This design was run with a modified .lib file in place of the original IHP SG13G2 PDK's. Gate delays, capacitances and power were changed (see the excerpt below), so these are not the results of the original IHP SG13G2. The PDK's .lef, .gds and wire RC files are unchanged.

File: config.mk
export PLATFORM = ihp-sg13g2
export DESIGN_NAME = seq_controller_flat
export DESIGN_NICKNAME = d
export VERILOG_FILES = /design/src/rtl/seq_controller_if.sv /design/src/rtl/seq_controller.sv /design/src/flat_wrapper.sv
export SDC_FILE = /design/constraint.sdc
export NUM_CORES = 1
export LEC_CHECK = 0
export BUFFER_PORTS_ARGS = -buffer_cell sg13g2_buf_2
export CORE_MARGIN = 20
export CORE_UTILIZATION = 45
export DETAILED_ROUTE_END_ITERATION = 8
export LIB_FILES = /design/modified/sg13g2_stdcell_typ_1p20V_25C.lib
export MAX_ROUTING_LAYER = Metal4
export PLACE_DENSITY = 0.72
export SYNTH_ARGS = -nofsm -noshare
export SYNTH_HDL_FRONTEND = slang
export SYNTH_SLANG_ARGS = --single-unit
File: constraint.sdc
create_clock -name clk_i -period 4.3 [get_ports clk_i]
set_clock_uncertainty 0.05 [all_clocks]
set_input_delay 1.29 -clock clk_i [delete_from_list [all_inputs] [get_ports clk_i]]
set_output_delay 1.29 -clock clk_i [all_outputs]
set_load 0.01 [all_outputs]
File: src/rtl/seq_controller_if.sv
// Instruction fetch handshake between the instruction memory (master) and the sequencer (slave).
interface seq_controller_if #(
    parameter int IW = 8
);
    logic          instr_valid;
    logic [IW-1:0] instr;
    logic          instr_ready;

    modport master (output instr_valid, output instr, input instr_ready);
    modport slave  (input instr_valid, input instr, output instr_ready);
endinterface

File: src/rtl/seq_controller.sv
// Multi-cycle instruction sequencer: fetch, settle wait, one-cycle execute strobe burst, terminal halt.
// Optional feature: define SEQ_ILLEGAL_TRAP_EN to trap illegal opcodes into HALT with a sticky illegal_op.
//
// state    | meaning
// S_FETCH  | instr_ready high, waiting for a handshake
// S_SETTLE | down-counter running before execute
// S_EXEC   | single cycle carrying the decoded strobes
// S_HALT   | terminal; left only through reset
module seq_controller #(
    parameter int OPC_W         = 4,
    parameter int OPD_W         = 4,
    parameter int ALU_SEL_W     = 4,
    parameter int SETTLE_CYCLES = 4
) (
    input  logic                 clk_i,
    input  logic                 reset_i,
    seq_controller_if.slave      fetch_if,
    input  logic                 zero_i,
    input  logic                 carry_i,
    output logic                 load_ir_o,
    output logic                 inc_pc_o,
    output logic                 sel_pc_o,
    output logic                 load_pc_o,
    output logic                 load_reg_o,
    output logic                 dump_reg_o,
    output logic                 load_acc_o,
    output logic                 dump_acc_o,
    output logic [1:0]           sel_acc_o,
    output logic [ALU_SEL_W-1:0] sel_alu_o,
    output logic [OPD_W-1:0]     imm_data_o,
    output logic [OPD_W-1:0]     reg_num_o,
    output logic                 halted_o,
    output logic                 illegal_op_o
);
    localparam int IW = OPC_W + OPD_W;
    localparam logic [7:0] CNT_LOAD = (SETTLE_CYCLES > 0) ? 8'(SETTLE_CYCLES - 1) : 8'd0;

    typedef enum logic [1:0] {S_FETCH, S_SETTLE, S_EXEC, S_HALT} state_t;

    state_t               state_q, state_d;
    logic [7:0]           cnt_q, cnt_d;
    logic [IW-1:0]        ir_q, ir_d;
    logic                 instr_ready_q, instr_ready_d;
    logic                 load_ir_q, load_ir_d, inc_pc_q, inc_pc_d, sel_pc_q, sel_pc_d;
    logic                 load_pc_q, load_pc_d, load_reg_q, load_reg_d, dump_reg_q, dump_reg_d;
    logic                 load_acc_q, load_acc_d, dump_acc_q, dump_acc_d;
    logic [1:0]           sel_acc_q, sel_acc_d;
    logic [ALU_SEL_W-1:0] sel_alu_q, sel_alu_d;
    logic [OPD_W-1:0]     imm_data_q, imm_data_d, reg_num_q, reg_num_d;
    logic                 halted_q, halted_d, illegal_op_q, illegal_op_d;
    logic [IW-1:0]        dec_word;
    logic [OPC_W-1:0]     opcode;
    logic [OPD_W-1:0]     operand;
    logic                 is_illegal;

    // With a zero settle interval the word is decoded straight off the bus on the capture edge.
    assign dec_word   = (state_q == S_FETCH) ? fetch_if.instr : ir_q;
    assign opcode     = dec_word[IW-1:OPD_W];
    assign operand    = dec_word[OPD_W-1:0];
    assign is_illegal = (opcode == OPC_W'(4'b1001)) || (opcode == OPC_W'(4'b1110));

    always_comb begin
        state_d       = state_q;
        cnt_d         = cnt_q;
        ir_d          = ir_q;
        instr_ready_d = 1'b0;
        load_ir_d     = 1'b0;
        inc_pc_d      = 1'b0;
        load_pc_d     = 1'b0;
        load_reg_d    = 1'b0;
        dump_reg_d    = 1'b0;
        load_acc_d    = 1'b0;
        dump_acc_d    = 1'b0;
        halted_d      = 1'b0;
        illegal_op_d  = 1'b0;
        sel_pc_d      = sel_pc_q;
        sel_acc_d     = sel_acc_q;
        sel_alu_d     = sel_alu_q;
        imm_data_d    = imm_data_q;
        reg_num_d     = reg_num_q;

        case (state_q)
            S_FETCH: begin
                if (instr_ready_q && fetch_if.instr_valid) begin
                    ir_d      = fetch_if.instr;
                    load_ir_d = 1'b1;
                    if (SETTLE_CYCLES == 0) begin
                        state_d = S_EXEC;
                    end else begin
                        state_d = S_SETTLE;
                        cnt_d   = CNT_LOAD;
                    end
                end
            end
            S_SETTLE: begin
                if (cnt_q == 8'd0) state_d = S_EXEC;
                else               cnt_d   = cnt_q - 8'd1;
            end
            S_EXEC: begin
                state_d = S_FETCH;
                if (opcode == OPC_W'(4'b1111)) state_d = S_HALT;
`ifdef SEQ_ILLEGAL_TRAP_EN
                if (is_illegal) begin
                    state_d      = S_HALT;
                    illegal_op_d = 1'b1;
                end
`endif
            end
            S_HALT:  illegal_op_d = illegal_op_q;
            default: state_d = S_FETCH;
        endcase

        instr_ready_d = (state_d == S_FETCH);
        halted_d      = (state_d == S_HALT);

        // Strobes and operand fields are computed on the edge entering EXEC, so flags are sampled there.
        if (state_d == S_EXEC) begin
            sel_pc_d   = 1'b0;
            sel_acc_d  = 2'b00;
            sel_alu_d  = '0;
            imm_data_d = '0;
            reg_num_d  = '0;
            case (opcode)
                OPC_W'(4'b0000): inc_pc_d = 1'b1;
                OPC_W'(4'b0001), OPC_W'(4'b0010), OPC_W'(4'b0011): begin
                    dump_reg_d = 1'b1;
                    reg_num_d  = operand;
                    sel_acc_d  = 2'b10;
                    load_acc_d = 1'b1;
                    inc_pc_d   = 1'b1;
                    sel_alu_d  = (opcode == OPC_W'(4'b0001)) ? ALU_SEL_W'(4'b0000) :
                                 (opcode == OPC_W'(4'b0010)) ? ALU_SEL_W'(4'b0001) : ALU_SEL_W'(4'b1000);
                end
                OPC_W'(4'b1100), OPC_W'(4'b1011): begin
                    sel_acc_d  = 2'b10;
                    load_acc_d = 1'b1;
                    inc_pc_d   = 1'b1;
                    sel_alu_d  = (opcode == OPC_W'(4'b1100)) ? ALU_SEL_W'(4'b1100) : ALU_SEL_W'(4'b1101);
                end
                OPC_W'(4'b0100): begin
                    dump_reg_d = 1'b1;
                    reg_num_d  = operand;
                    sel_acc_d  = 2'b01;
                    load_acc_d = 1'b1;
                    inc_pc_d   = 1'b1;
                end
                OPC_W'(4'b0101): begin
                    dump_acc_d = 1'b1;
                    load_reg_d = 1'b1;
                    reg_num_d  = operand;
                    inc_pc_d   = 1'b1;
                end
                OPC_W'(4'b1101): begin
                    imm_data_d = operand;
                    sel_acc_d  = 2'b00;
                    load_acc_d = 1'b1;
                    inc_pc_d   = 1'b1;
                end
                OPC_W'(4'b0110), OPC_W'(4'b1000): begin
                    if ((opcode == OPC_W'(4'b0110)) ? zero_i : carry_i) begin
                        load_pc_d = 1'b1;
                        sel_pc_d  = 1'b0;
                        reg_num_d = operand;
                    end else begin
                        inc_pc_d  = 1'b1;
                    end
                end
                OPC_W'(4'b0111), OPC_W'(4'b1010): begin
                    if ((opcode == OPC_W'(4'b0111)) ? zero_i : carry_i) begin
                        load_pc_d  = 1'b1;
                        sel_pc_d   = 1'b1;
                        imm_data_d = operand;
                    end else begin
                        inc_pc_d   = 1'b1;
                    end
                end
                OPC_W'(4'b1111): ;
                default: begin
                    illegal_op_d = is_illegal;
`ifndef SEQ_ILLEGAL_TRAP_EN
                    inc_pc_d     = 1'b1;
`endif
                end
            endcase
        end
    end

    always_ff @(posedge clk_i) begin
        if (reset_i) begin
            state_q       <= S_FETCH;
            cnt_q         <= 8'd0;
            ir_q          <= '0;
            instr_ready_q <= 1'b0;
            load_ir_q     <= 1'b0;
            inc_pc_q      <= 1'b0;
            sel_pc_q      <= 1'b0;
            load_pc_q     <= 1'b0;
            load_reg_q    <= 1'b0;
            dump_reg_q    <= 1'b0;
            load_acc_q    <= 1'b0;
            dump_acc_q    <= 1'b0;
            sel_acc_q     <= 2'b00;
            sel_alu_q     <= '0;
            imm_data_q    <= '0;
            reg_num_q     <= '0;
            halted_q      <= 1'b0;
            illegal_op_q  <= 1'b0;
        end else begin
            state_q       <= state_d;
            cnt_q         <= cnt_d;
            ir_q          <= ir_d;
            instr_ready_q <= instr_ready_d;
            load_ir_q     <= load_ir_d;
            inc_pc_q      <= inc_pc_d;
            sel_pc_q      <= sel_pc_d;
            load_pc_q     <= load_pc_d;
            load_reg_q    <= load_reg_d;
            dump_reg_q    <= dump_reg_d;
            load_acc_q    <= load_acc_d;
            dump_acc_q    <= dump_acc_d;
            sel_acc_q     <= sel_acc_d;
            sel_alu_q     <= sel_alu_d;
            imm_data_q    <= imm_data_d;
            reg_num_q     <= reg_num_d;
            halted_q      <= halted_d;
            illegal_op_q  <= illegal_op_d;
        end
    end

    assign fetch_if.instr_ready = instr_ready_q;
    assign load_ir_o    = load_ir_q;
    assign inc_pc_o     = inc_pc_q;
    assign sel_pc_o     = sel_pc_q;
    assign load_pc_o    = load_pc_q;
    assign load_reg_o   = load_reg_q;
    assign dump_reg_o   = dump_reg_q;
    assign load_acc_o   = load_acc_q;
    assign dump_acc_o   = dump_acc_q;
    assign sel_acc_o    = sel_acc_q;
    assign sel_alu_o    = sel_alu_q;
    assign imm_data_o   = imm_data_q;
    assign reg_num_o    = reg_num_q;
    assign halted_o     = halted_q;
    assign illegal_op_o = illegal_op_q;
endmodule

File: src/flat_wrapper.sv
// flat-port wrapper written by rule: the top's interface ports become plain ports
module seq_controller_flat 
#(
    parameter int OPC_W         = 4,
    parameter int OPD_W         = 4,
    parameter int ALU_SEL_W     = 4,
    parameter int SETTLE_CYCLES = 4
)
  (clk_i, reset_i, zero_i, carry_i, load_ir_o, inc_pc_o, sel_pc_o, load_pc_o, load_reg_o, dump_reg_o, load_acc_o, dump_acc_o, sel_acc_o, sel_alu_o, imm_data_o, reg_num_o, halted_o, illegal_op_o, fetch_if_instr_valid, fetch_if_instr, fetch_if_instr_ready);
  seq_controller_if #(.IW(8)) fetch_if_i ();
  input  logic clk_i;
  input  logic reset_i;
  input  logic zero_i;
  input  logic carry_i;
  output logic load_ir_o;
  output logic inc_pc_o;
  output logic sel_pc_o;
  output logic load_pc_o;
  output logic load_reg_o;
  output logic dump_reg_o;
  output logic load_acc_o;
  output logic dump_acc_o;
  output logic [1:0] sel_acc_o;
  output logic [ALU_SEL_W-1:0] sel_alu_o;
  output logic [OPD_W-1:0] imm_data_o;
  output logic [OPD_W-1:0] reg_num_o;
  output logic halted_o;
  output logic illegal_op_o;
  input wire logic [$bits(fetch_if_i.instr_valid)-1:0] fetch_if_instr_valid;
  input wire logic [$bits(fetch_if_i.instr)-1:0] fetch_if_instr;
  output wire logic [$bits(fetch_if_i.instr_ready)-1:0] fetch_if_instr_ready;
  assign fetch_if_i.instr_valid = fetch_if_instr_valid;
  assign fetch_if_i.instr = fetch_if_instr;
  assign fetch_if_instr_ready = fetch_if_i.instr_ready;
  seq_controller #(.OPC_W(OPC_W), .OPD_W(OPD_W), .ALU_SEL_W(ALU_SEL_W), .SETTLE_CYCLES(SETTLE_CYCLES)) u_core (.clk_i(clk_i), .reset_i(reset_i), .fetch_if(fetch_if_i), .zero_i(zero_i), .carry_i(carry_i), .load_ir_o(load_ir_o), .inc_pc_o(inc_pc_o), .sel_pc_o(sel_pc_o), .load_pc_o(load_pc_o), .load_reg_o(load_reg_o), .dump_reg_o(dump_reg_o), .load_acc_o(load_acc_o), .dump_acc_o(dump_acc_o), .sel_acc_o(sel_acc_o), .sel_alu_o(sel_alu_o), .imm_data_o(imm_data_o), .reg_num_o(reg_num_o), .halted_o(halted_o), .illegal_op_o(illegal_op_o));
endmodule
File: ihp-sg13g2_excerpts/config.mk
# Some lines of ihp-sg13g2/config.mk
# A value set with ?= is a default, which the design's own settings replace.
export DONT_USE_CELLS += \
sg13g2_lgcp_1 \
sg13g2_sighold \
sg13g2_slgcp_1 \
sg13g2_dfrbp_2
export IO_PLACER_V ?= Metal2
export IO_PLACER_H ?= Metal3
export CORE_MARGIN ?= 17.5
export PLACE_DENSITY ?= 0.65
export MIN_ROUTING_LAYER    ?= Metal2
export MAX_ROUTING_LAYER    ?= Metal5
File: ihp-sg13g2_excerpts/tech.lef
# Some lines of ihp-sg13g2/lef/sg13g2_tech.lef
LAYER Metal1
  TYPE ROUTING ;
  DIRECTION HORIZONTAL ;
  PITCH 0.42 ;
  WIDTH 0.16 ;
END Metal1
LAYER Metal2
  TYPE ROUTING ;
  DIRECTION VERTICAL ;
  PITCH 0.48 ;
  WIDTH 0.20 ;
END Metal2
LAYER Metal3
  TYPE ROUTING ;
  DIRECTION HORIZONTAL ;
  PITCH 0.42 ;
  WIDTH 0.20 ;
END Metal3
LAYER Metal4
  TYPE ROUTING ;
  DIRECTION VERTICAL ;
  PITCH 0.48 ;
  WIDTH 0.20 ;
END Metal4
LAYER Metal5
  TYPE ROUTING ;
  DIRECTION HORIZONTAL ;
  PITCH 0.42 ;
  WIDTH 0.20 ;
END Metal5
# Some lines of ihp-sg13g2/lef/sg13g2_stdcell.lef
SITE CoreSite
  CLASS CORE ;
  SIZE 0.48 BY 3.78 ;
END CoreSite
File: ihp-sg13g2_excerpts/setRC.tcl
# Some lines of ihp-sg13g2/setRC.tcl
# kohm/um and pF/um, for estimates until the routed wires are extracted.
set_layer_rc -layer Metal2 -resistance 2.53519E-03 -capacitance 1.69121E-04
set_layer_rc -layer Metal3 -resistance 1.54329E-03 -capacitance 1.82832E-04
set_layer_rc -layer Metal4 -resistance 6.31424E-04 -capacitance 1.66454E-04
set_layer_rc -layer Metal5 -resistance 6.84051E-04 -capacitance 8.57431E-05
set_wire_rc -signal -resistance 2.07259E-03 -capacitance 1.73072E-04
set_wire_rc -clock -resistance 2.48603E-03 -capacitance 1.44812E-04
File: ihp-sg13g2_excerpts/modified/cells.lib
/* modified .lib: these are not the original PDK's values */
/* Excerpt of the modified library that the flow read. Cells: for some kinds of gate, the type with
   the most total area after synthesis of the first run. Some cells of the worst setup path after
   synthesis of the first run are included. Delay tables are given for some arcs of that path, cut
   to the rows and columns near its slews and loads. Where several tables fit an arc's edges, the
   slowest sets its delay; tables that set no delay on this path are left out. The other tables are
   samples, cut to their first index points. Other cells, attributes and tables are omitted. */
/* /design/modified/sg13g2_stdcell_typ_1p20V_25C.lib (modified) */
library (sg13g2_stdcell_typ_1p20V_25C) {
  delay_model : table_lookup;
  capacitive_load_unit (1,pf);
  leakage_power_unit : "1pW";
  time_unit : "1ns";
  voltage_unit : "1V";
  input_threshold_pct_fall : 50;
  input_threshold_pct_rise : 50;
  nom_voltage : 1.2;
  output_threshold_pct_fall : 50;
  output_threshold_pct_rise : 50;
  slew_lower_threshold_pct_fall : 20;
  slew_lower_threshold_pct_rise : 20;
  slew_upper_threshold_pct_fall : 80;
  slew_upper_threshold_pct_rise : 80;
  power_lut_template (POWER_7x7ds1) {
    variable_1 : input_transition_time;
    variable_2 : total_output_net_capacitance;
  }
  lu_table_template (TIMING_DELAY_7x7ds1) {
    variable_1 : input_net_transition;
    variable_2 : total_output_net_capacitance;
  }
  power_lut_template (passive_POWER_7x1ds1) {
    variable_1 : input_transition_time;
  }
  cell (sg13g2_a21oi_1) {
    area : 9.072;
    cell_leakage_power : 146.531;
    pin (Y) {
      direction : "output";
      function : "!((A1*A2)+B1)";
      timing () {
        related_pin : "B1";
        timing_sense : negative_unate;
        timing_type : combinational;
        when : "(A1 * !A2)";
        cell_fall (TIMING_DELAY_7x7ds1) {
          index_1 ("0.0186, 0.0966, 0.174, 0.3294");
          index_2 ("0.001, 0.0234");
          values ( \
            "0.0311655, 0.104094", \
            "0.0616679, 0.168732", \
            "0.0778994, 0.217027", \
            "0.098789, 0.289458" \
          );
        }
      }
      internal_power () {
        related_pin : "B1";
        rise_power (POWER_7x7ds1) {
          index_1 ("0.0186, 0.0966");
          index_2 ("0.001, 0.0234");
          values ( \
            "0.00185202, 0.00222153", \
            "0.00180293, 0.00201601" \
          );
        }
      }
    }
    pin (A1) {
      direction : "input";
      capacitance : 0.00370712;
      rise_capacitance : 0.00367268;
      fall_capacitance : 0.00374156;
    }
    pin (A2) {
      direction : "input";
      capacitance : 0.00375087;
      rise_capacitance : 0.00380786;
      fall_capacitance : 0.00369389;
    }
    pin (B1) {
      direction : "input";
      capacitance : 0.0035403;
      rise_capacitance : 0.00362702;
      fall_capacitance : 0.00345358;
    }
  }
  cell (sg13g2_a221oi_1) {
    area : 14.5152;
    pin (Y) {
      direction : "output";
      function : "!((A1*A2)+(B1*B2)+C1)";
      timing () {
        related_pin : "B1";
        timing_sense : negative_unate;
        timing_type : combinational;
        when : "(A1 * !A2 * B2 * !C1)";
        cell_rise (TIMING_DELAY_7x7ds1) {
          index_1 ("0.0186, 0.0966");
          index_2 ("0.001, 0.0234, 0.039");
          values ( \
            "0.13361, 0.414725, 0.607302", \
            "0.170947, 0.45633, 0.649743" \
          );
        }
      }
    }
    pin (A1) {
      direction : "input";
      capacitance : 0.00364886;
      rise_capacitance : 0.00361774;
      fall_capacitance : 0.00367998;
    }
    pin (A2) {
      direction : "input";
      capacitance : 0.00369304;
      rise_capacitance : 0.00375243;
      fall_capacitance : 0.00363365;
    }
    pin (B1) {
      direction : "input";
      capacitance : 0.00359717;
      rise_capacitance : 0.00358694;
      fall_capacitance : 0.00360741;
    }
    pin (B2) {
      direction : "input";
      capacitance : 0.00371533;
      rise_capacitance : 0.00379486;
      fall_capacitance : 0.00363581;
    }
    pin (C1) {
      direction : "input";
      capacitance : 0.00351276;
      rise_capacitance : 0.00360805;
      fall_capacitance : 0.00341747;
    }
  }
  cell (sg13g2_and2_1) {
    area : 9.072;
    cell_leakage_power : 192.654;
    pin (X) {
      direction : "output";
      function : "(A*B)";
      timing () {
        related_pin : "A";
        timing_sense : positive_unate;
        timing_type : combinational;
        cell_rise (TIMING_DELAY_7x7ds1) {
          index_1 ("0.0186, 0.0966");
          index_2 ("0.001, 0.0234");
          values ( \
            "0.0616567, 0.125626", \
            "0.0915931, 0.156468" \
          );
        }
      }
    }
    pin (A) {
      direction : "input";
      capacitance : 0.00261884;
      rise_capacitance : 0.0026207;
      fall_capacitance : 0.00261696;
    }
    pin (B) {
      direction : "input";
      capacitance : 0.0026122;
      rise_capacitance : 0.00266718;
      fall_capacitance : 0.00255722;
    }
  }
  cell (sg13g2_buf_1) {
    area : 7.2576;
    cell_leakage_power : 159.96;
    pin (X) {
      direction : "output";
      function : "A";
      timing () {
        related_pin : "A";
        timing_sense : positive_unate;
        timing_type : combinational;
        cell_fall (TIMING_DELAY_7x7ds1) {
          index_1 ("0.0186, 0.0966, 0.174");
          index_2 ("0.001, 0.0234, 0.039");
          values ( \
            "0.0490094, 0.100339, 0.13278", \
            "0.0794976, 0.132186, 0.164689", \
            "0.0980415, 0.152022, 0.184625" \
          );
        }
      }
    }
    pin (A) {
      direction : "input";
      capacitance : 0.00215022;
      rise_capacitance : 0.00217809;
      fall_capacitance : 0.00212235;
    }
  }
  cell (sg13g2_dfrbpq_1) {
    area : 48.9888;
    cell_leakage_power : 832.141;
    pin (Q) {
      direction : "output";
      function : "IQ";
      timing () {
        related_pin : "CLK";
        timing_sense : non_unate;
        timing_type : rising_edge;
        cell_rise (TIMING_DELAY_7x7ds1) {
          index_1 ("0.0186, 0.0966, 0.174");
          index_2 ("0.001, 0.0234, 0.039");
          values ( \
            "0.211021, 0.299101, 0.357577", \
            "0.261742, 0.350598, 0.409231", \
            "0.296395, 0.385088, 0.443706" \
          );
        }
      }
    }
    pin (CLK) {
      direction : "input";
      capacitance : 0.00290816;
      rise_capacitance : 0.00311782;
      fall_capacitance : 0.00266357;
      internal_power () {
        rise_power (passive_POWER_7x1ds1) {
          index_1 ("0.0186, 0.0966, 0.174");
          values ( \
            "0.0110468, 0.0106605, 0.0106869" \
          );
        }
      }
    }
    pin (D) {
      direction : "input";
      capacitance : 0.0014906;
      rise_capacitance : 0.00148001;
      fall_capacitance : 0.00150121;
    }
    pin (RESET_B) {
      direction : "input";
      capacitance : 0.00534099;
      rise_capacitance : 0.00535142;
      fall_capacitance : 0.0053323;
    }
    ff (IQ,IQN) {
      clear : "RESET_B'";
      clocked_on : "CLK";
      next_state : "D";
    }
  }
  cell (sg13g2_inv_1) {
    area : 5.4432;
    cell_leakage_power : 74.3438;
    pin (Y) {
      direction : "output";
      function : "!(A)";
      timing () {
        related_pin : "A";
        timing_sense : negative_unate;
        timing_type : combinational;
        cell_rise (TIMING_DELAY_7x7ds1) {
          index_1 ("0.0186, 0.0966, 0.174");
          index_2 ("0.001, 0.0234");
          values ( \
            "0.0306414, 0.126496", \
            "0.0593518, 0.189795", \
            "0.0736944, 0.239935" \
          );
        }
      }
    }
    pin (A) {
      direction : "input";
      capacitance : 0.00266673;
      rise_capacitance : 0.00271486;
      fall_capacitance : 0.00261861;
    }
  }
  cell (sg13g2_mux2_1) {
    area : 18.144;
    cell_leakage_power : 354.728;
    pin (X) {
      direction : "output";
      function : "(!S*A0)+(S*A1)";
      timing () {
        related_pin : "A0";
        timing_sense : positive_unate;
        timing_type : combinational;
        cell_fall (TIMING_DELAY_7x7ds1) {
          index_1 ("0.174, 0.3294, 0.6408");
          index_2 ("0.001, 0.0234, 0.039");
          values ( \
            "0.146612, 0.22129, 0.257732", \
            "0.180899, 0.260547, 0.297832", \
            "0.22936, 0.318875, 0.357077" \
          );
        }
      }
    }
    pin (A0) {
      direction : "input";
      capacitance : 0.00347569;
      rise_capacitance : 0.00352876;
      fall_capacitance : 0.0034226;
    }
    pin (A1) {
      direction : "input";
      capacitance : 0.00360576;
      rise_capacitance : 0.00365862;
      fall_capacitance : 0.0035529;
    }
    pin (S) {
      direction : "input";
      capacitance : 0.00631289;
      rise_capacitance : 0.00637074;
      fall_capacitance : 0.00625504;
    }
  }
  cell (sg13g2_nand2_1) {
    area : 7.2576;
    cell_leakage_power : 122.681;
    pin (Y) {
      direction : "output";
      function : "!(A*B)";
      timing () {
        related_pin : "A";
        timing_sense : negative_unate;
        timing_type : combinational;
        cell_rise (TIMING_DELAY_7x7ds1) {
          index_1 ("0.0186, 0.0966");
          index_2 ("0.001, 0.0234, 0.039");
          values ( \
            "0.0354401, 0.135502, 0.20295", \
            "0.0681807, 0.20204, 0.271894" \
          );
        }
      }
      internal_power () {
        related_pin : "B";
        rise_power (POWER_7x7ds1) {
          index_1 ("0.0186, 0.0966, 0.174");
          index_2 ("0.001, 0.0234, 0.039");
          values ( \
            "0.00163043, 0.00175375, 0.00173312", \
            "0.00150292, 0.00163996, 0.00164431", \
            "0.00160016, 0.00158842, 0.00161944" \
          );
        }
      }
    }
    pin (A) {
      direction : "input";
      capacitance : 0.00337654;
      rise_capacitance : 0.00342534;
      fall_capacitance : 0.00332774;
    }
    pin (B) {
      direction : "input";
      capacitance : 0.0034844;
      rise_capacitance : 0.00362236;
      fall_capacitance : 0.00334643;
    }
  }
  cell (sg13g2_nor2_1) {
    area : 7.2576;
    cell_leakage_power : 97.0205;
    pin (Y) {
      direction : "output";
      function : "!(A+B)";
    }
    pin (A) {
      direction : "input";
      capacitance : 0.00328393;
      rise_capacitance : 0.00325315;
      fall_capacitance : 0.00331471;
    }
    pin (B) {
      direction : "input";
      capacitance : 0.00315258;
      rise_capacitance : 0.00323219;
      fall_capacitance : 0.00307297;
    }
  }
  cell (sg13g2_nor4_1) {
    area : 10.8864;
    pin (Y) {
      direction : "output";
      function : "!(A+B+C+D)";
      timing () {
        related_pin : "B";
        timing_sense : negative_unate;
        timing_type : combinational;
        cell_rise (TIMING_DELAY_7x7ds1) {
          index_1 ("0.0186, 0.0966");
          index_2 ("0.001, 0.0234, 0.039");
          values ( \
            "0.148704, 0.506273, 0.751818", \
            "0.182287, 0.541503, 0.78785" \
          );
        }
      }
    }
    pin (A) {
      direction : "input";
      capacitance : 0.00322569;
      rise_capacitance : 0.00318859;
      fall_capacitance : 0.00326278;
    }
    pin (B) {
      direction : "input";
      capacitance : 0.00324324;
      rise_capacitance : 0.00323338;
      fall_capacitance : 0.00325309;
    }
    pin (C) {
      direction : "input";
      capacitance : 0.00321012;
      rise_capacitance : 0.00322506;
      fall_capacitance : 0.00319516;
    }
    pin (D) {
      direction : "input";
      capacitance : 0.0030592;
      rise_capacitance : 0.00315842;
      fall_capacitance : 0.00295999;
    }
  }
  cell (sg13g2_o21ai_1) {
    area : 9.072;
    cell_leakage_power : 186.161;
    pin (Y) {
      direction : "output";
      function : "!((A1+A2)*B1)";
      timing () {
        related_pin : "A1";
        timing_sense : negative_unate;
        timing_type : combinational;
        cell_fall (TIMING_DELAY_7x7ds1) {
          index_1 ("0.3294, 0.6408, 1.263");
          index_2 ("0.001, 0.0234");
          values ( \
            "0.123732, 0.282549", \
            "0.152727, 0.364588", \
            "0.185078, 0.480775" \
          );
        }
      }
    }
    pin (A1) {
      direction : "input";
      capacitance : 0.00472017;
      rise_capacitance : 0.00484985;
      fall_capacitance : 0.00459049;
    }
    pin (A2) {
      direction : "input";
      capacitance : 0.00467684;
      rise_capacitance : 0.00493856;
      fall_capacitance : 0.00441512;
    }
    pin (B1) {
      direction : "input";
      capacitance : 0.00449348;
      rise_capacitance : 0.00461947;
      fall_capacitance : 0.0043675;
    }
  }
  cell (sg13g2_or2_1) {
    area : 9.072;
    cell_leakage_power : 159.704;
    pin (X) {
      direction : "output";
      function : "(A+B)";
      timing () {
        related_pin : "A";
        timing_sense : positive_unate;
        timing_type : combinational;
        cell_rise (TIMING_DELAY_7x7ds1) {
          index_1 ("0.0186, 0.0966");
          index_2 ("0.001, 0.0234, 0.039");
          values ( \
            "0.0868047, 0.188405, 0.255292", \
            "0.144037, 0.246443, 0.313412" \
          );
        }
      }
    }
    pin (A) {
      direction : "input";
      capacitance : 0.00271563;
      rise_capacitance : 0.00270523;
      fall_capacitance : 0.00272601;
    }
    pin (B) {
      direction : "input";
      capacitance : 0.00252683;
      rise_capacitance : 0.00258386;
      fall_capacitance : 0.0024698;
    }
  }
  cell (sg13g2_tiehi) {
    area : 7.2576;
    cell_leakage_power : 73.7439;
    pin (L_HI) {
      direction : "output";
      function : "1";
    }
  }
  cell (sg13g2_xor2_1) {
    area : 14.5152;
    cell_leakage_power : 349.304;
    pin (X) {
      direction : "output";
      function : "(A^B)";
      timing () {
        related_pin : "A";
        timing_sense : non_unate;
        timing_type : combinational;
        cell_rise (TIMING_DELAY_7x7ds1) {
          index_1 ("0.0186, 0.0966");
          index_2 ("0.001, 0.0234, 0.039");
          values ( \
            "0.0616625, 0.2002, 0.295085", \
            "0.0917066, 0.234955, 0.330148" \
          );
        }
      }
    }
    pin (A) {
      direction : "input";
      capacitance : 0.00712413;
      rise_capacitance : 0.00720893;
      fall_capacitance : 0.00703933;
    }
    pin (B) {
      direction : "input";
      capacitance : 0.00636816;
      rise_capacitance : 0.00646879;
      fall_capacitance : 0.00626752;
    }
  }
}
The following results are with the modified .lib, not the original.
# Use of the excerpt's cells after synthesis of the first run
# synth_cells_by_type
cell,n,total_area_um2
dfrbpq_1,41,2008.5
nand2_1,47,341.1
a21oi_1,25,226.8
mux2_1,10,181.4
nor2_1,22,159.7
o21ai_1,15,136.1
buf_1,17,123.4
inv_1,11,59.9
a221oi_1,3,43.5
or2_1,4,36.3
nor4_1,3,32.7
and2_1,2,18.1
xor2_1,1,14.5
tiehi,1,7.3
types not in the excerpt (15),59,618.6
all cells,261,4007.9

# Cell delays on the worst setup path before layout of the first run
# OpenSTA, ideal clock, no wires.
# synth_path_start
path_kind,input to register
port_arrival_ns,1.2900
# synth_arcs
cell,arc,edge_in_out,in_slew_ns,fanout,load_cap_pF,arc_delay_ns
buf_1,A->X,fall->fall,0.0000,9,0.0274,0.1010
nor4_1,B->Y,fall->rise,0.0851,1,0.0036,0.2194
a21oi_1,B1->Y,rise->fall,0.1725,6,0.0205,0.1983
mux2_1,A0->X,fall->fall,0.2042,1,0.0036,0.1621
a221oi_1,B1->Y,fall->rise,0.0415,4,0.0194,0.3765
o21ai_1,A1->Y,rise->fall,0.4308,1,0.0015,0.1371
# synth_path_end
arrival_ns,2.4844
t_required_ns,4.0586
path_slack_ns,1.5742

The following results are with the modified .lib, not the original.
==> results of run 1 <==
==> layer usage <==
layer / track usage, % / share of wire [%]
Metal2: 14.9 / 55
Metal3: 8.24 / 42
Metal4: 0.372 / 3.4
Metal5: - / 0
==> flip-flops by register name, indices dropped and copies added (netlist names), 2 cells and up <==
register	cells
u_core.ir_q	8
u_core.reg_num_o	4
u_core.sel_acc_o	2
u_core.cnt_q	8
u_core.state_q	2
u_core.sel_alu_o	3
u_core.imm_data_o	4
==> where the power goes <==
group	switching, mW	total, mW	internal, mW
logic	0.0619	0.0953	0.0333
registers	0.00879	0.541	0.533
clock network	0.0902	0.155	0.0647
==> critical path, cell delays in order <==
cell	delay (ps)
buf_2	90
nor4_1	270
a21oi_1	280
mux2_1	200
a221oi_1	480
o21ai_1	160
==> kinds of logic after synthesis <==
| family | synth area share, % |
|---|---|
| muxes | 4.53 |
| buffers and inverters | 4.57 |
| and+or+nand+nor | 28.8 |
| AOI/OAI and AO/OA | 11.3 |
| DFF | 50.1 |
| other | 0.362 |
| xor gates and xnor gates | 0.362 |
==> placed cells by master (no fill, tap or decap), drive strengths merged, types with 5 or more instances in the layout <==
cell	netlist	layout
buf	17	56
dfrbpq	41	41
nand3	6	6
inv	11	18
o21ai	15	15
tiehi	1	41
nor4	5	5
nor2	23	23
mux2	10	10
a21oi	25	25
nand4	9	9
nor2b	11	11
nand2b	8	8
nand2	47	47
nor3	9	9
==> layout make-up <==
type | instances | area [sq um]
Fill cell | 500 | 3780
Sequential cell | 41 | 2010
Multi-Input combinational cell | 190 | 1800
Timing Repair Buffer | 47 | 406
Tie cell | 42 | 305
Clock buffer | 9 | 131
Inverter | 11 | 59.9
Clock inverter | 7 | 38.1
==> path summary, 6_finish.rpt <==
path              slack (ps)              endpoint
setup / recovery        1500   u_core.reg_num_o[0]
hold / removal           360  u_core.imm_data_o[1]
setup reg to reg        2060  u_core.imm_data_o[0]
hold reg to reg          360  u_core.imm_data_o[1]
==> impl_metrics.toml, run 1 <==
[outcome]
status = "finished clean"

[yosys]
yosys.area.top_type = "dfrbpq_1"
syn_area_sq_um = 4010
synthCells = 261
ys_seq_area_share_pct = 50.1
synth_area_per_cell_sq_um = 15.4
synth_cell_types = 29
ys_seq_elements = 41
netlist.area_leader.share_pct = 50.1
synth.cells.most_frequent = "nand2_1 (47), dfrbpq_1 (41), a21oi_1 (25)"
yosysMostFrequentCell = "nand2_1"
synth_area_leaders = "dfrbpq_1 (50%), nand2_1 (8.5%), a21oi_1 (5.7%), mux2_1 (4.5%), nor2_1 (4.0%)"
synth_flop_cell = "dfrbpq_1"
yosys_warnings = 1

[global_routing]
grt_pass1_wl_mm = 11.5
antenna_found_initial = 0
grtUsageTotal_pct = 7.88
grt_max_degree = 9
grt_pass1_vias = 1938
grt_overflow = 0

[worst_setup_path]
worstSetupPathType = "primary input to register"
arrival_ps = 2770
crit_required_ps = 4270
startpoint_type = "primary input"
r2r_cells = 6
r2r_start = "u_core.state_q[0]"
crit_path_start = "fetch_if_instr[4]"
crit_fanout = 8
worstSetupEndpointType = "register"

[clocking]
cts_resized = 0
cts_made_buffers = 9
clk_path_buf_depth = 2
clk_latency_ps = 200
cts_tree = "built"
cts_setup_buffers = 0
cts-root-buf = "buf_4"
cts_hold_buf = 0
clkTransAtPathRegs_ps = 40
h-tree-depth = 3
clock_sinks = 41

[pwr]
vdd_drop_max_mv = 1.15
power_mw = 0.792
leakagePower_nw = 329
power-per-cell-area_nw_per_um2 = 167

[routing]
wl_metal3_mm = 2.96
dr.pass1.iters = 4
ant_nets = 0
wl_per_cell_microns = 20.4
vias = 1927
metal2_length_mm = 3.86
metal4_wirelength_microns = 239
routed_wl_mm = 7.06
drcViolationCount = 0
drt-initial-drc-count = 61
viasPerCell = 5.55

[run]
maxCapViolations = 0

[timing]
tightest_slew_ps = 552
drv_slew = 0
finalCriticalPeriod_ps = 2800
period_share_pct = 65.1
holdWs_ps = 361
relSlewSlack_pct = 78.0
setup_slack_ps = 1500
rsz0062_at_grt = "false"
tns_ps = 0
drv_fanout = 0
hold_viol_final = 0
timing.fmax_ghz = 0.357
setup_violations = 0

[placed_design]
globalplace.congestion = 0.581
portBuffers = 36
pre_cts_slack_ps = 1280
place_area_sq_um = 4580
dp_hpwl_mm = 5.55
dp.cells = 331

[die]
fp.coreArea_sq_um = 8530
die_x_microns = 134
tap_cells = 0
pin_count = 38
start_util_pct = 47.0
rows = 24
dieArea_sq_um = 18100
die_h_microns = 134

[worst_hold_path]
hp-class = "register to register"
min_from = "u_core.imm_data_o[1]"
hold_depth = 2

[layout]
synthToLayoutAreaGrowth_pct = 18.5
num_antenna_cells = 0
layout.nets = 355
final_cells = 347
stdcell_area_sq_um = 4750
final_core_util_pct = 55.7
drive_gt1_share_pct = 13.8
(Power assumes the default switching activity.)
==> run 2: changes to the inputs <==
--- a/config.mk
+++ b/config.mk
@@ -5,13 +5,14 @@
 export SDC_FILE = /design/constraint.sdc
 export NUM_CORES = 1
 export LEC_CHECK = 0
+export ABC_AREA = 1
 export BUFFER_PORTS_ARGS = -buffer_cell sg13g2_buf_2
 export CORE_MARGIN = 20
 export CORE_UTILIZATION = 45
 export DETAILED_ROUTE_END_ITERATION = 8
 export LIB_FILES = /design/modified/sg13g2_stdcell_typ_1p20V_25C.lib
 export MAX_ROUTING_LAYER = Metal4
-export PLACE_DENSITY = 0.72
+export PLACE_DENSITY = 0.74
 export SYNTH_ARGS = -nofsm -noshare
 export SYNTH_HDL_FRONTEND = slang
 export SYNTH_SLANG_ARGS = --single-unit
==> constraint.sdc (replaced) <==
create_clock -name clk_i -period 2.4 [get_ports clk_i]
set_clock_uncertainty 0.05 [all_clocks]
set_input_delay 0.72 -clock clk_i [delete_from_list [all_inputs] [get_ports clk_i]]
set_output_delay 0.72 -clock clk_i [all_outputs]
set_load 0.01 [all_outputs]
The following results are with the modified .lib, not the original.
==> run 2 against run 1 <==
  * Worst setup slack got worse by 1300 ps
  * Final cell count up 4.6%
  * Clock-buffer cell count did not move
  * Die area increased by 0.35%
  * Highest routed layer unchanged
==> impl_metrics.toml, run 2 <==
[die]
fp.coreArea_sq_um = 8530
start_util_pct = 47.2
die_x_microns = 135
tap_cells = 0
die_h_microns = 135
dieArea_sq_um = 18100
pin_count = 38
rows = 24

[yosys]
yosys.area.top_type = "dfrbpq_1"
ys_seq_area_share_pct = 49.9
synth_area_leaders = "dfrbpq_1 (50%), nor2_1 (7.4%), nor2b_1 (7.0%), a21oi_1 (5.4%), nand2_1 (5.0%)"
synthSimpleGateAreaFrac_pct = 32.3
synth_flop_cell = "dfrbpq_1"
netlist.area_leader.share_pct = 49.9
yosys_warnings = 1
synth_comb_area_leader = "simple AND/OR/NAND/NOR gates"
synth-compound-area-share_pct = 9.46
syn_area_sq_um = 4030
synth.cells.most_frequent = "dfrbpq_1 (41), nor2_1 (41), nor2b_1 (31)"
synth_area_per_cell_sq_um = 15.0
synthCells = 268
synth_xor_area_share_pct = 0.360
synth_cell_types = 29
ys_seq_elements = 41
synth.area.mux_share_pct = 1.35

[routing]
wl_per_cell_microns = 19.7
vias = 1860
dr.pass1.iters = 4
drt-initial-drc-count = 109
wl_metal3_mm = 3.03
ant_nets = 0
metal4_wirelength_microns = 73
viasPerCell = 5.12
routed_wl_mm = 7.14
drcViolationCount = 0
metal2_length_mm = 4.03

[timing]
relSlewSlack_pct = 88.4
drv_fanout = 0
finalCriticalPeriod_ps = 2190
setup_violations = 0
tns_ps = 0
drv_slew = 0
tightest_slew_ps = 291
period_share_pct = 91.1
hold_viol_final = 0
timing.fmax_ghz = 0.457
rsz0062_at_grt = "false"

[pwr]
p_sw_mw = 0.343
vdd_drop_max_mv = 1.92
power-per-cell-area_nw_per_um2 = 320
swShare_pct = 22.3
comb_power_share_pct = 17.2
clkPwrFrac_pct = 18.1
leakagePower_nw = 327
internal_power_mw = 1.19
seqPwrFrac_pct = 64.7

[layout]
largest_registers = "u_core.cnt_q: 8 flops, u_core.ir_q: 8 flops"
seq_area_sq_um = 2010
layout.nets = 371
final_cell_mix = "nor2_1 (41), dfrbpq_1 (41), tiehi (41), buf_2 (37), nor2b_1 (31)"
num_antenna_cells = 0
drive_gt1_share_pct = 16.5
num-fill-cells = 503
synthToLayoutAreaGrowth_pct = 19.1
multi_input_area_sq_um = 1750
final_core_util_pct = 56.2

[clocking]
clk_latency_ps = 210
h-tree-depth = 3
clk_path_buf_depth = 2
cts_tree = "built"
cts_hold_buf = 0
cts-root-buf = "buf_4"
cts_made_buffers = 9
clock_sinks = 41
clkTransAtPathRegs_ps = 40
cts_setup_buffers = 0

[worst_setup_path]
arrival_ps = 2150
worstSetupEndpointType = "register"
worstSetupPathType = "register to register"
crit_required_ps = 2370
crit_fanout = 8
startpoint_type = "register"

[global_routing]
grt_max_degree = 9
grt_pass1_wl_mm = 11.5
grt_pass1_vias = 1951
grtUsageTotal_pct = 8.09
grt_overflow = 0
antenna_found_initial = 0

[placed_design]
globalplace.congestion = 0.592
dp_hpwl_mm = 5.72
portBuffers = 36

[worst_hold_path]
hp-class = "register to register"

[run]
maxCapViolations = 0

[outcome]
status = "finished clean"
-- run 2: logic make-up (layout without fill, tap and decap cells) --
kind of cell	count (synthesis)	in the layout
and+or+nand+nor	148	148
DFF	41	41
muxes	3	3
other	2	42
xor gates and xnor gates	1	1
buffers and inverters	32	87
AOI/OAI and AO/OA	41	41
-- run 2: power by group through the flow --
stage                     Clock, mW  Sequential, mW  Combinational, mW
final                         0.278           0.993              0.265
after global placement            0            1.00              0.257
after CTS                     0.290           0.993              0.263
after global routing          0.320           0.996              0.293
after floorplan                   0            1.00              0.211
after detailed placement          0            1.00              0.262
-- run 2: worst paths after layout --
check,from,slack [ps],cells past startpoint,end
min,u_core.cnt_q[7],370,2,u_core.cnt_q[7]
max,u_core.cnt_q[0],210,9,u_core.cnt_q[1]
min reg2reg,u_core.cnt_q[7],370,2,u_core.cnt_q[7]
max reg2reg,u_core.cnt_q[0],210,9,u_core.cnt_q[1]
-- run 2: layer usage --
layer   track usage, %  part of all wire, %  vias to the layer above
Metal2            14.9                   56                      803
Metal1               -                    -                     1038
Metal5               -                    0                        -
Metal4               0                  1.0                        0
Metal3            9.05                   43                       19
-- run 2: critical path: stages (launching register included) --
cell	delay, ps
dfrbpq_1	300
nor3_2	260
nand2_2	190
nor3_2	170
and3_1	220
nor2_2	180
nor2_2	240
buf_1	160
nand2_1	110
a21oi_1	120
-- run 2: layout make-up --
cell class / instances / area share, %
Sequential cell: 41 / 41.9
Multi-Input combinational cell: 193 / 36.5
Timing Repair Buffer: 50 / 9.11
Tie cell: 42 / 6.35
Clock buffer: 9 / 2.72
Inverter: 21 / 2.65
Clock inverter: 7 / 0.794
-- run 2: through the flow --
| step | cell area [sq um] | setup slack (ps) | hold slack (ps) | instances | total power [mW] |
|---|---|---|---|---|---|
| finish | 4800 | 214 | 373 | 363 | 1.54 |
| global route | 4800 | 19.4 | 421 | 363 | 1.61 |
| CTS | 4800 | 199 | 369 | 363 | 1.55 |
| detailed placement | 4630 | 103 | 351 | 347 | 1.27 |
| global placement | 4630 | 134 | 343 | 347 | 1.26 |
| floorplan | 4320 | 359 | 320 | 308 | 1.22 |
-- run 2: repair_timing --
item                                    in CTS  in global routing
endpoints found under the setup margin       0                  3
gates resized for setup                      0                  1
endpoints found under the hold margin        0                  0
